`config.mk`:
```
export PLATFORM = asap7
export DESIGN_NAME = hot_page_topk_cam_flat
export DESIGN_NICKNAME = d
export VERILOG_FILES = /design/src/rtl/hot_page_topk_cam_if.sv /design/src/rtl/hot_page_topk_cam.sv /design/src/flat_wrapper.sv
export SDC_FILE = /design/constraint.sdc
export NUM_CORES = 2
export LEC_CHECK = 0
export ABC_AREA = 1
export CORE_MARGIN = 1.2
export CORE_UTILIZATION = 25
export CORNER = WC
export CTS_BUF_LIST = BUFx4_ASAP7_75t_R BUFx8_ASAP7_75t_R
export CTS_CLUSTER_SIZE = 28
export DETAILED_ROUTE_END_ITERATION = 8
export DONT_BUFFER_PORTS = 1
export PLACE_DENSITY = 0.45
export SYNTH_ARGS = -nofsm -noshare
export SYNTH_HDL_FRONTEND = slang
export SYNTH_SLANG_ARGS = --single-unit
```
`constraint.sdc`:
```
# times in ps, capacitances in fF
create_clock -name clk -period 5000 [get_ports clk]
set_input_delay 750 -clock clk [delete_from_list [all_inputs] [get_ports clk]]
set_output_delay 750 -clock clk [all_outputs]
set_load 10 [all_outputs]
```
`src/rtl/hot_page_topk_cam_if.sv`:
```
// Estimate-in / readout-out bundle for the sorted top-K hot page CAM.
interface hot_page_topk_cam_if #(
    parameter int unsigned ADDR_SIZE = 22,
    parameter int unsigned CNT_SIZE  = 32
);
    logic                 input_valid;
    logic [ADDR_SIZE-1:0] input_addr;
    logic [CNT_SIZE-1:0]  input_cnt;
    logic                 drain_start;
    logic                 out_valid;
    logic                 out_ready;
    logic [ADDR_SIZE-1:0] out_addr;
    logic [CNT_SIZE-1:0]  out_cnt;
    logic                 out_last;

    modport master (
        output input_valid, input_addr, input_cnt, drain_start, out_ready,
        input  out_valid, out_addr, out_cnt, out_last
    );

    modport slave (
        input  input_valid, input_addr, input_cnt, drain_start, out_ready,
        output out_valid, out_addr, out_cnt, out_last
    );
endinterface

```
`src/rtl/hot_page_topk_cam.sv`:
```
// Sorted top-K CAM: keeps the NUM_ENTRY hottest page addresses, entry 0 hottest,
// and streams them out hottest-first on request before clearing for the next epoch.
module hot_page_topk_cam #(
    parameter int unsigned NUM_ENTRY = 16,
    parameter int unsigned ADDR_SIZE = 22,
    parameter int unsigned CNT_SIZE  = 32,
    parameter int unsigned DROP_SIZE = 16
) (
    input  logic                             clk,
    input  logic                             rst,
    hot_page_topk_cam_if.slave               bus_io,
    output logic                             drain_done_o,
    output logic                             busy_o,
    output logic [$clog2(NUM_ENTRY+1)-1:0]   num_valid_o,
    output logic [DROP_SIZE-1:0]             drop_cnt_o
);
    localparam int unsigned IdxW = $clog2(NUM_ENTRY);
    localparam int unsigned NumW = $clog2(NUM_ENTRY + 1);

    typedef enum logic [1:0] {StIdle, StFlush, StDrain, StClear} state_e;

    state_e                 state_q;
    logic [IdxW-1:0]        rd_idx_q;
    logic [NumW-1:0]        num_valid_q, num_valid_d;
    logic [DROP_SIZE-1:0]   drop_cnt_q;

    logic                   s1_valid_q;
    logic [ADDR_SIZE-1:0]   s1_addr_q;
    logic [CNT_SIZE-1:0]    s1_cnt_q;

    logic [NUM_ENTRY-1:0]   valid_q, valid_d;
    logic [ADDR_SIZE-1:0]   addr_q [NUM_ENTRY];
    logic [ADDR_SIZE-1:0]   addr_d [NUM_ENTRY];
    logic [CNT_SIZE-1:0]    cnt_q  [NUM_ENTRY];
    logic [CNT_SIZE-1:0]    cnt_d  [NUM_ENTRY];

    logic                   hit;
    logic [IdxW-1:0]        hit_idx, top;
    logic [CNT_SIZE-1:0]    old_cnt, key;
    logic [NumW-1:0]        pos;
    logic                   do_write;

    // S2: match, rank and shift. A hit only ranks against entries above it so that
    // an unchanged or equal count never moves behind an incumbent.
    always_comb begin
        hit     = 1'b0;
        hit_idx = '0;
        old_cnt = '0;
        for (int j = 0; j < NUM_ENTRY; j++) begin
            if (valid_q[j] && addr_q[j] == s1_addr_q) begin
                hit     = 1'b1;
                hit_idx = IdxW'(j);
                old_cnt = cnt_q[j];
            end
        end
        key = (hit && old_cnt > s1_cnt_q) ? old_cnt : s1_cnt_q;
        pos = '0;
        for (int j = 0; j < NUM_ENTRY; j++) begin
            if (valid_q[j] && (!hit || IdxW'(j) < hit_idx) && cnt_q[j] >= key) begin
                pos = pos + NumW'(1);
            end
        end
        top      = hit ? hit_idx : IdxW'(NUM_ENTRY - 1);
        do_write = s1_valid_q && (hit || pos != NumW'(NUM_ENTRY));

        valid_d     = valid_q;
        addr_d      = addr_q;
        cnt_d       = cnt_q;
        num_valid_d = num_valid_q;
        if (do_write) begin
            for (int j = 1; j < NUM_ENTRY; j++) begin
                if (NumW'(j) > pos && IdxW'(j) <= top) begin
                    valid_d[j] = valid_q[j-1];
                    addr_d[j]  = addr_q[j-1];
                    cnt_d[j]   = cnt_q[j-1];
                end
            end
            valid_d[IdxW'(pos)] = 1'b1;
            addr_d[IdxW'(pos)]  = s1_addr_q;
            cnt_d[IdxW'(pos)]   = key;
            if (!hit && num_valid_q != NumW'(NUM_ENTRY)) begin
                num_valid_d = num_valid_q + NumW'(1);
            end
        end
    end

    always_ff @(posedge clk or posedge rst) begin
        if (rst) begin
            state_q     <= StIdle;
            rd_idx_q    <= '0;
            num_valid_q <= '0;
            drop_cnt_q  <= '0;
            s1_valid_q  <= 1'b0;
            s1_addr_q   <= '0;
            s1_cnt_q    <= '0;
            valid_q     <= '0;
            for (int j = 0; j < NUM_ENTRY; j++) begin
                addr_q[j] <= '0;
                cnt_q[j]  <= '0;
            end
        end else begin
            s1_valid_q <= (state_q == StIdle) && bus_io.input_valid;
            if (state_q == StIdle && bus_io.input_valid) begin
                s1_addr_q <= bus_io.input_addr;
                s1_cnt_q  <= bus_io.input_cnt;
            end
            if (state_q != StIdle && bus_io.input_valid && drop_cnt_q != '1) begin
                drop_cnt_q <= drop_cnt_q + DROP_SIZE'(1);
            end

            if (state_q == StClear) begin
                valid_q     <= '0;
                num_valid_q <= '0;
                for (int j = 0; j < NUM_ENTRY; j++) begin
                    addr_q[j] <= '0;
                    cnt_q[j]  <= '0;
                end
            end else begin
                valid_q     <= valid_d;
                addr_q      <= addr_d;
                cnt_q       <= cnt_d;
                num_valid_q <= num_valid_d;
            end

            unique case (state_q)
                StIdle: if (bus_io.drain_start) state_q <= StFlush;
                StFlush: begin
                    rd_idx_q <= '0;
                    state_q  <= (num_valid_d != '0) ? StDrain : StClear;
                end
                StDrain: begin
                    if (bus_io.out_ready) begin
                        if (bus_io.out_last) state_q <= StClear;
                        else                 rd_idx_q <= rd_idx_q + IdxW'(1);
                    end
                end
                StClear: begin
                    rd_idx_q <= '0;
                    state_q  <= StIdle;
                end
                default: state_q <= StIdle;
            endcase
        end
    end

    always_comb begin
        bus_io.out_valid = (state_q == StDrain);
        bus_io.out_addr  = bus_io.out_valid ? addr_q[rd_idx_q] : '0;
        bus_io.out_cnt   = bus_io.out_valid ? cnt_q[rd_idx_q] : '0;
        bus_io.out_last  = bus_io.out_valid && (NumW'(rd_idx_q) == num_valid_q - NumW'(1));
        drain_done_o     = (state_q == StClear);
        busy_o           = (state_q != StIdle);
        num_valid_o      = num_valid_q;
        drop_cnt_o       = drop_cnt_q;
    end
endmodule

```
`src/flat_wrapper.sv`:
```
// flat-port wrapper written by rule: the top's interface ports become plain ports
module hot_page_topk_cam_flat 
#(
    parameter int unsigned NUM_ENTRY = 16,
    parameter int unsigned ADDR_SIZE = 22,
    parameter int unsigned CNT_SIZE  = 32,
    parameter int unsigned DROP_SIZE = 16
)
  (clk, rst, drain_done_o, busy_o, num_valid_o, drop_cnt_o, bus_io_input_valid, bus_io_input_addr, bus_io_input_cnt, bus_io_drain_start, bus_io_out_ready, bus_io_out_valid, bus_io_out_addr, bus_io_out_cnt, bus_io_out_last);
  hot_page_topk_cam_if #(.ADDR_SIZE(ADDR_SIZE), .CNT_SIZE(CNT_SIZE)) bus_io_i ();
  input  logic clk;
  input  logic rst;
  output logic drain_done_o;
  output logic busy_o;
  output logic [$clog2(NUM_ENTRY+1)-1:0] num_valid_o;
  output logic [DROP_SIZE-1:0] drop_cnt_o;
  input wire logic [$bits(bus_io_i.input_valid)-1:0] bus_io_input_valid;
  input wire logic [$bits(bus_io_i.input_addr)-1:0] bus_io_input_addr;
  input wire logic [$bits(bus_io_i.input_cnt)-1:0] bus_io_input_cnt;
  input wire logic [$bits(bus_io_i.drain_start)-1:0] bus_io_drain_start;
  input wire logic [$bits(bus_io_i.out_ready)-1:0] bus_io_out_ready;
  output wire logic [$bits(bus_io_i.out_valid)-1:0] bus_io_out_valid;
  output wire logic [$bits(bus_io_i.out_addr)-1:0] bus_io_out_addr;
  output wire logic [$bits(bus_io_i.out_cnt)-1:0] bus_io_out_cnt;
  output wire logic [$bits(bus_io_i.out_last)-1:0] bus_io_out_last;
  assign bus_io_i.input_valid = bus_io_input_valid;
  assign bus_io_i.input_addr = bus_io_input_addr;
  assign bus_io_i.input_cnt = bus_io_input_cnt;
  assign bus_io_i.drain_start = bus_io_drain_start;
  assign bus_io_i.out_ready = bus_io_out_ready;
  assign bus_io_out_valid = bus_io_i.out_valid;
  assign bus_io_out_addr = bus_io_i.out_addr;
  assign bus_io_out_cnt = bus_io_i.out_cnt;
  assign bus_io_out_last = bus_io_i.out_last;
  hot_page_topk_cam #(.NUM_ENTRY(NUM_ENTRY), .ADDR_SIZE(ADDR_SIZE), .CNT_SIZE(CNT_SIZE), .DROP_SIZE(DROP_SIZE)) u_core (.clk(clk), .rst(rst), .bus_io(bus_io_i), .drain_done_o(drain_done_o), .busy_o(busy_o), .num_valid_o(num_valid_o), .drop_cnt_o(drop_cnt_o));
endmodule
```
==> flow_metrics.tcl <==
set metrics [dict create \
    status "finished, violations left" \
    failed_checks "slew limit" \
    dp_hpwl_um 46400 \
    worst_pin_slew_ps 322 \
    timing.final.crit_share_pct 87.6 \
    cts_hold_buf 0 \
    maxSlewHeadroom_pct -0.509 \
    syn_inst 12200 \
    r2r_cells 71 \
    irDropWorstVdd_v 0.00151 \
    drive_gt1_share_pct 15.2 \
    crit_cells 71 \
    p_leak_uw 15.8 \
    drcViolationCount 0 \
    fp.dieH_um 78.2 \
    p_switching_uw 1150 \
    setup_tns_ps 0 \
    setup_violations 0 \
    dr.pass1.iters 6 \
    seq_power_share_pct 17.9 \
    initial_utilization_pct 25.1 \
    die_area_um2 6120 \
    cts_root_buffer "BUFx8" \
    htreeDepth 4 \
    ant_nets 0 \
    synth.top_cell.area_share_pct 25.4 \
    io_pins 138 \
    grt_pass1_wl_um 83400 \
    worstPathRequired_ps 5149 \
    netSwitchingFraction_pct 56.0 \
    async_flop_share_pct 100 \
    ys_top_cells_by_area "DFFASRHQNx1 25%, AO21x1 10%, NAND2x1 9.2%" \
    finClkSkew_ps 17.5 \
    grt_max_degree 70 \
    post-cts-setup-buffers 0 \
    cts_buffer_depth 4 \
    cts_made_buffers 149 \
    hold_viol 0 \
    path_max_fanout 41 \
    synth_seq_cells 962 \
    synth_largest_area_cell "DFFASRHQNx1" \
    critPathTopFamily "buffers and inverters" \
    syn_area_um2 1440 \
    cts_tree "built" \
    p_per_area_nw_per_um2 1370 \
    slowest_delay_ps 184 \
    path_clk_slew_ps 22 \
    routed_via_density 9.24 \
    crit_buf_inv 19 \
    hold_path_class "reg -> reg" \
    std_cell_rows 280 \
    crit_end "u_core.addr_q[235]$_DFFE_PP0P_" \
    drt-initial-drc-count 2350 \
    fin_hold_ws_ps 84.0 \
    grt.overflow.total 0 \
    cpMaxStageDelayCell "FAx1" \
    area_growth_pct 4.42 \
    synth.distinct_cells 48 \
    final-max-slew-violation-count 7 \
    avgSynthCellArea_um2 0.118 \
    pwr-share-comb_pct 72.6 \
    grtUsageTotal_pct 11.8 \
    layout.nets 12800 \
    p_int_uw 892 \
    design.core.area_um2 5730 \
    fin_area_um2 1500 \
    clk-insertion-delay-late_ps 192 \
    finalWeightedCongestion 0.629 \
    max_freq_mhz 228 \
    p_clk_share_pct 9.5 \
    ys.flop_type "DFFASRHQNx1" \
    reg2reg_slack_ps 622 \
    place_area_um2 1460 \
    first_global_vias 103000 \
    rsz0062_at_grt "no" \
    vias 128000 \
    fp.dieW_um 78.2 \
    diodes 0 \
    maxCapViolCount 0 \
    path_class "reg -> reg" \
    timing.rr.end "u_core.addr_q[235]$_DFFE_PP0P_" \
    end_kind "flop" \
    cp-start-kind "flop" \
    synth-seq-area-share_pct 25.4 \
    yosys_warnings 1 \
    layout_min_cycle_time_ps 4378 \
    critPathLaunch "u_core.s1_addr_q[10]$_DFFE_PP0P_" \
    r2r-start "u_core.s1_addr_q[10]$_DFFE_PP0P_" \
    io_buffers 0 \
    post_drt_wl_per_cell_um 4.58 \
    crit_arrival_ps 4528 \
    clock_sinks 962 \
    wirelength_um 63400 \
    ctsResizeCount 0 \
]
-- kinds of logic (layout without fill, tap and decap cells) --
logic type / after synthesis / after routing / synth area share [%]
other: 1 / 962 / 0.00304
AND/OR/NAND/NOR: 3773 / 3773 / 24.9
XOR/XNOR: 163 / 163 / 1.82
buffers and inverters: 2434 / 2088 / 10.1
adder cells (fa/ha/maj): 61 / 61 / 0.592
AO/OA/AOI/OAI: 4829 / 4829 / 37.2
flip-flops: 962 / 962 / 25.4
-- cell usage in the layout (no fill, tap or decap), types with 22 or more instances in the layout --
cell type    netlist  final
XNOR2x2           63     63
AND5x1            37     37
NOR3x1            26     26
BUFx4              0     42
BUFx8              0    192
AOI21x1          685    685
OR3x1             47     47
AO21x1          1692   1686
NAND2x2          158    158
NOR2x1           965    965
OR4x1             30     30
AO22x1           228    228
NAND2x1         1515   1515
OA211x2           36     36
AND2x2           400    400
OAI21x1         1009   1009
AND3x1           352    352
INVx2             34     49
OA21x2           388    388
AOI22x1          382    382
XOR2x2            99     99
OAI22x1          287    287
BUFx2            721    190
BUFx3            163     64
AND4x1            28     28
AO32x1            54     54
MAJx2             54     54
BUFx5              2     99
NAND3x1          154    154
TIEHIx1            1    962
DFFASRHQNx1      962    962
INVx1           1416   1398
AOI211x1          22     22
-- layer usage --
layer / GRT usage (%) / vias to the layer above / share of wire (%) / wire length (um)
M7: 0.0946 / - / 0.10 / 66
M2: 28.0 / 75900 / 38 / 24300
M4: 3.87 / 849 / 11 / 7280
M6: 0 / 12 / 0.014 / 9
M3: 23.4 / 9602 / 47 / 29700
M5: 2.33 / 24 / 3.1 / 1980
M1: - / 41300 / - / -
-- cells in the mapped netlist (13+ instances only) --
cell type,instances
AND5x1,37
NOR2x1,965
AOI211x1,22
OA21x2,388
AOI221x1,16
NAND2x1,1515
INVx1,1416
OR5x1,20
NOR2x2,17
NAND3x1,154
BUFx2,721
OR4x1,30
OAI22x1,287
XNOR2x2,63
NOR3x1,26
BUFx4f,23
MAJx2,54
AND4x1,28
DFFASRHQNx1,962
OAI21x1,1009
INVx2,34
AO32x1,54
XOR2x2,99
NAND2x2,158
AND2x2,400
AND3x1,352
AO21x1,1692
AOI22x1,382
AO221x1,20
OR2x2,13
BUFx6f,42
OR3x1,47
AOI21x1,685
BUFx3,163
OA211x2,36
AO22x1,228
BUFx12f,16
-- flip-flops by register name, indices dropped and copies added, names as in the netlist, 2 cells and up --
name                cells
u_core.s1_cnt_q        32
u_core.num_valid_o      5
u_core.s1_addr_q       22
u_core.cnt_q          512
u_core.drop_cnt_o      16
u_core.state_q          2
u_core.rd_idx_q         4
u_core.addr_q         352
u_core.valid_q         16
-- stage by stage --
stage               power, uW  worst slack [ps]  std cells  utilization (%)
finish                   2060               622      13800             26.2
global route             2120               483      13800             26.2
CTS                      2040               662      13800             26.2
detailed placement       1840               672      13600             25.5
global placement         1840               692      13600             25.5
floorplan                1560              1884      13200                -
-- worst min-delay path by stage --
stage / startpoint / end / slack, ps / cells after the start
6_report: u_core.valid_q[14]$_DFFE_PP0P_ / u_core.valid_q[14]$_DFFE_PP0P_ / 84 / 1
4_1_cts: u_core.valid_q[14]$_DFFE_PP0P_ / u_core.valid_q[14]$_DFFE_PP0P_ / 84 / 1
5_1_grt: u_core.valid_q[14]$_DFFE_PP0P_ / u_core.valid_q[14]$_DFFE_PP0P_ / 87 / 1
2_1_floorplan: u_core.valid_q[14]$_DFFE_PP0P_ / u_core.valid_q[14]$_DFFE_PP0P_ / 81 / 1
3_3_place_gp: u_core.valid_q[14]$_DFFE_PP0P_ / u_core.valid_q[14]$_DFFE_PP0P_ / 84 / 1
3_5_place_dp: u_core.valid_q[14]$_DFFE_PP0P_ / u_core.valid_q[14]$_DFFE_PP0P_ / 84 / 1
-- power groups by stage --
stage	combinational, uW	sequential (uW)	clock, uW
6_report	1500	368	196
2_1_floorplan	1220	336	0
3_3_place_gp	1470	369	0
5_1_grt	1540	372	204
4_1_cts	1470	366	196
3_5_place_dp	1470	368	0
-- area by class of cell --
type | count | area (um2)
clock buffers | 234 | 37.9
clock inverters | 23 | 1.50
fillers | 27500 | 4230
inverters | 1467 | 66.0
multi-input cells | 8826 | 927
flip-flops and latches | 962 | 365
well taps | 983 | 28.7
tie cells | 962 | 42.1
repair buffers | 364 | 32.6
-- worst reg2reg max path, delay by kind of cell, from the launching register on --
family          cells  stage delay (ps)
compound gates     18              749
fa+ha+maj           5              739
buf+inv            19             1613
flops               1               79
simple gates       29             1165
No activity file was read; power rests on OpenSTA's default activity.
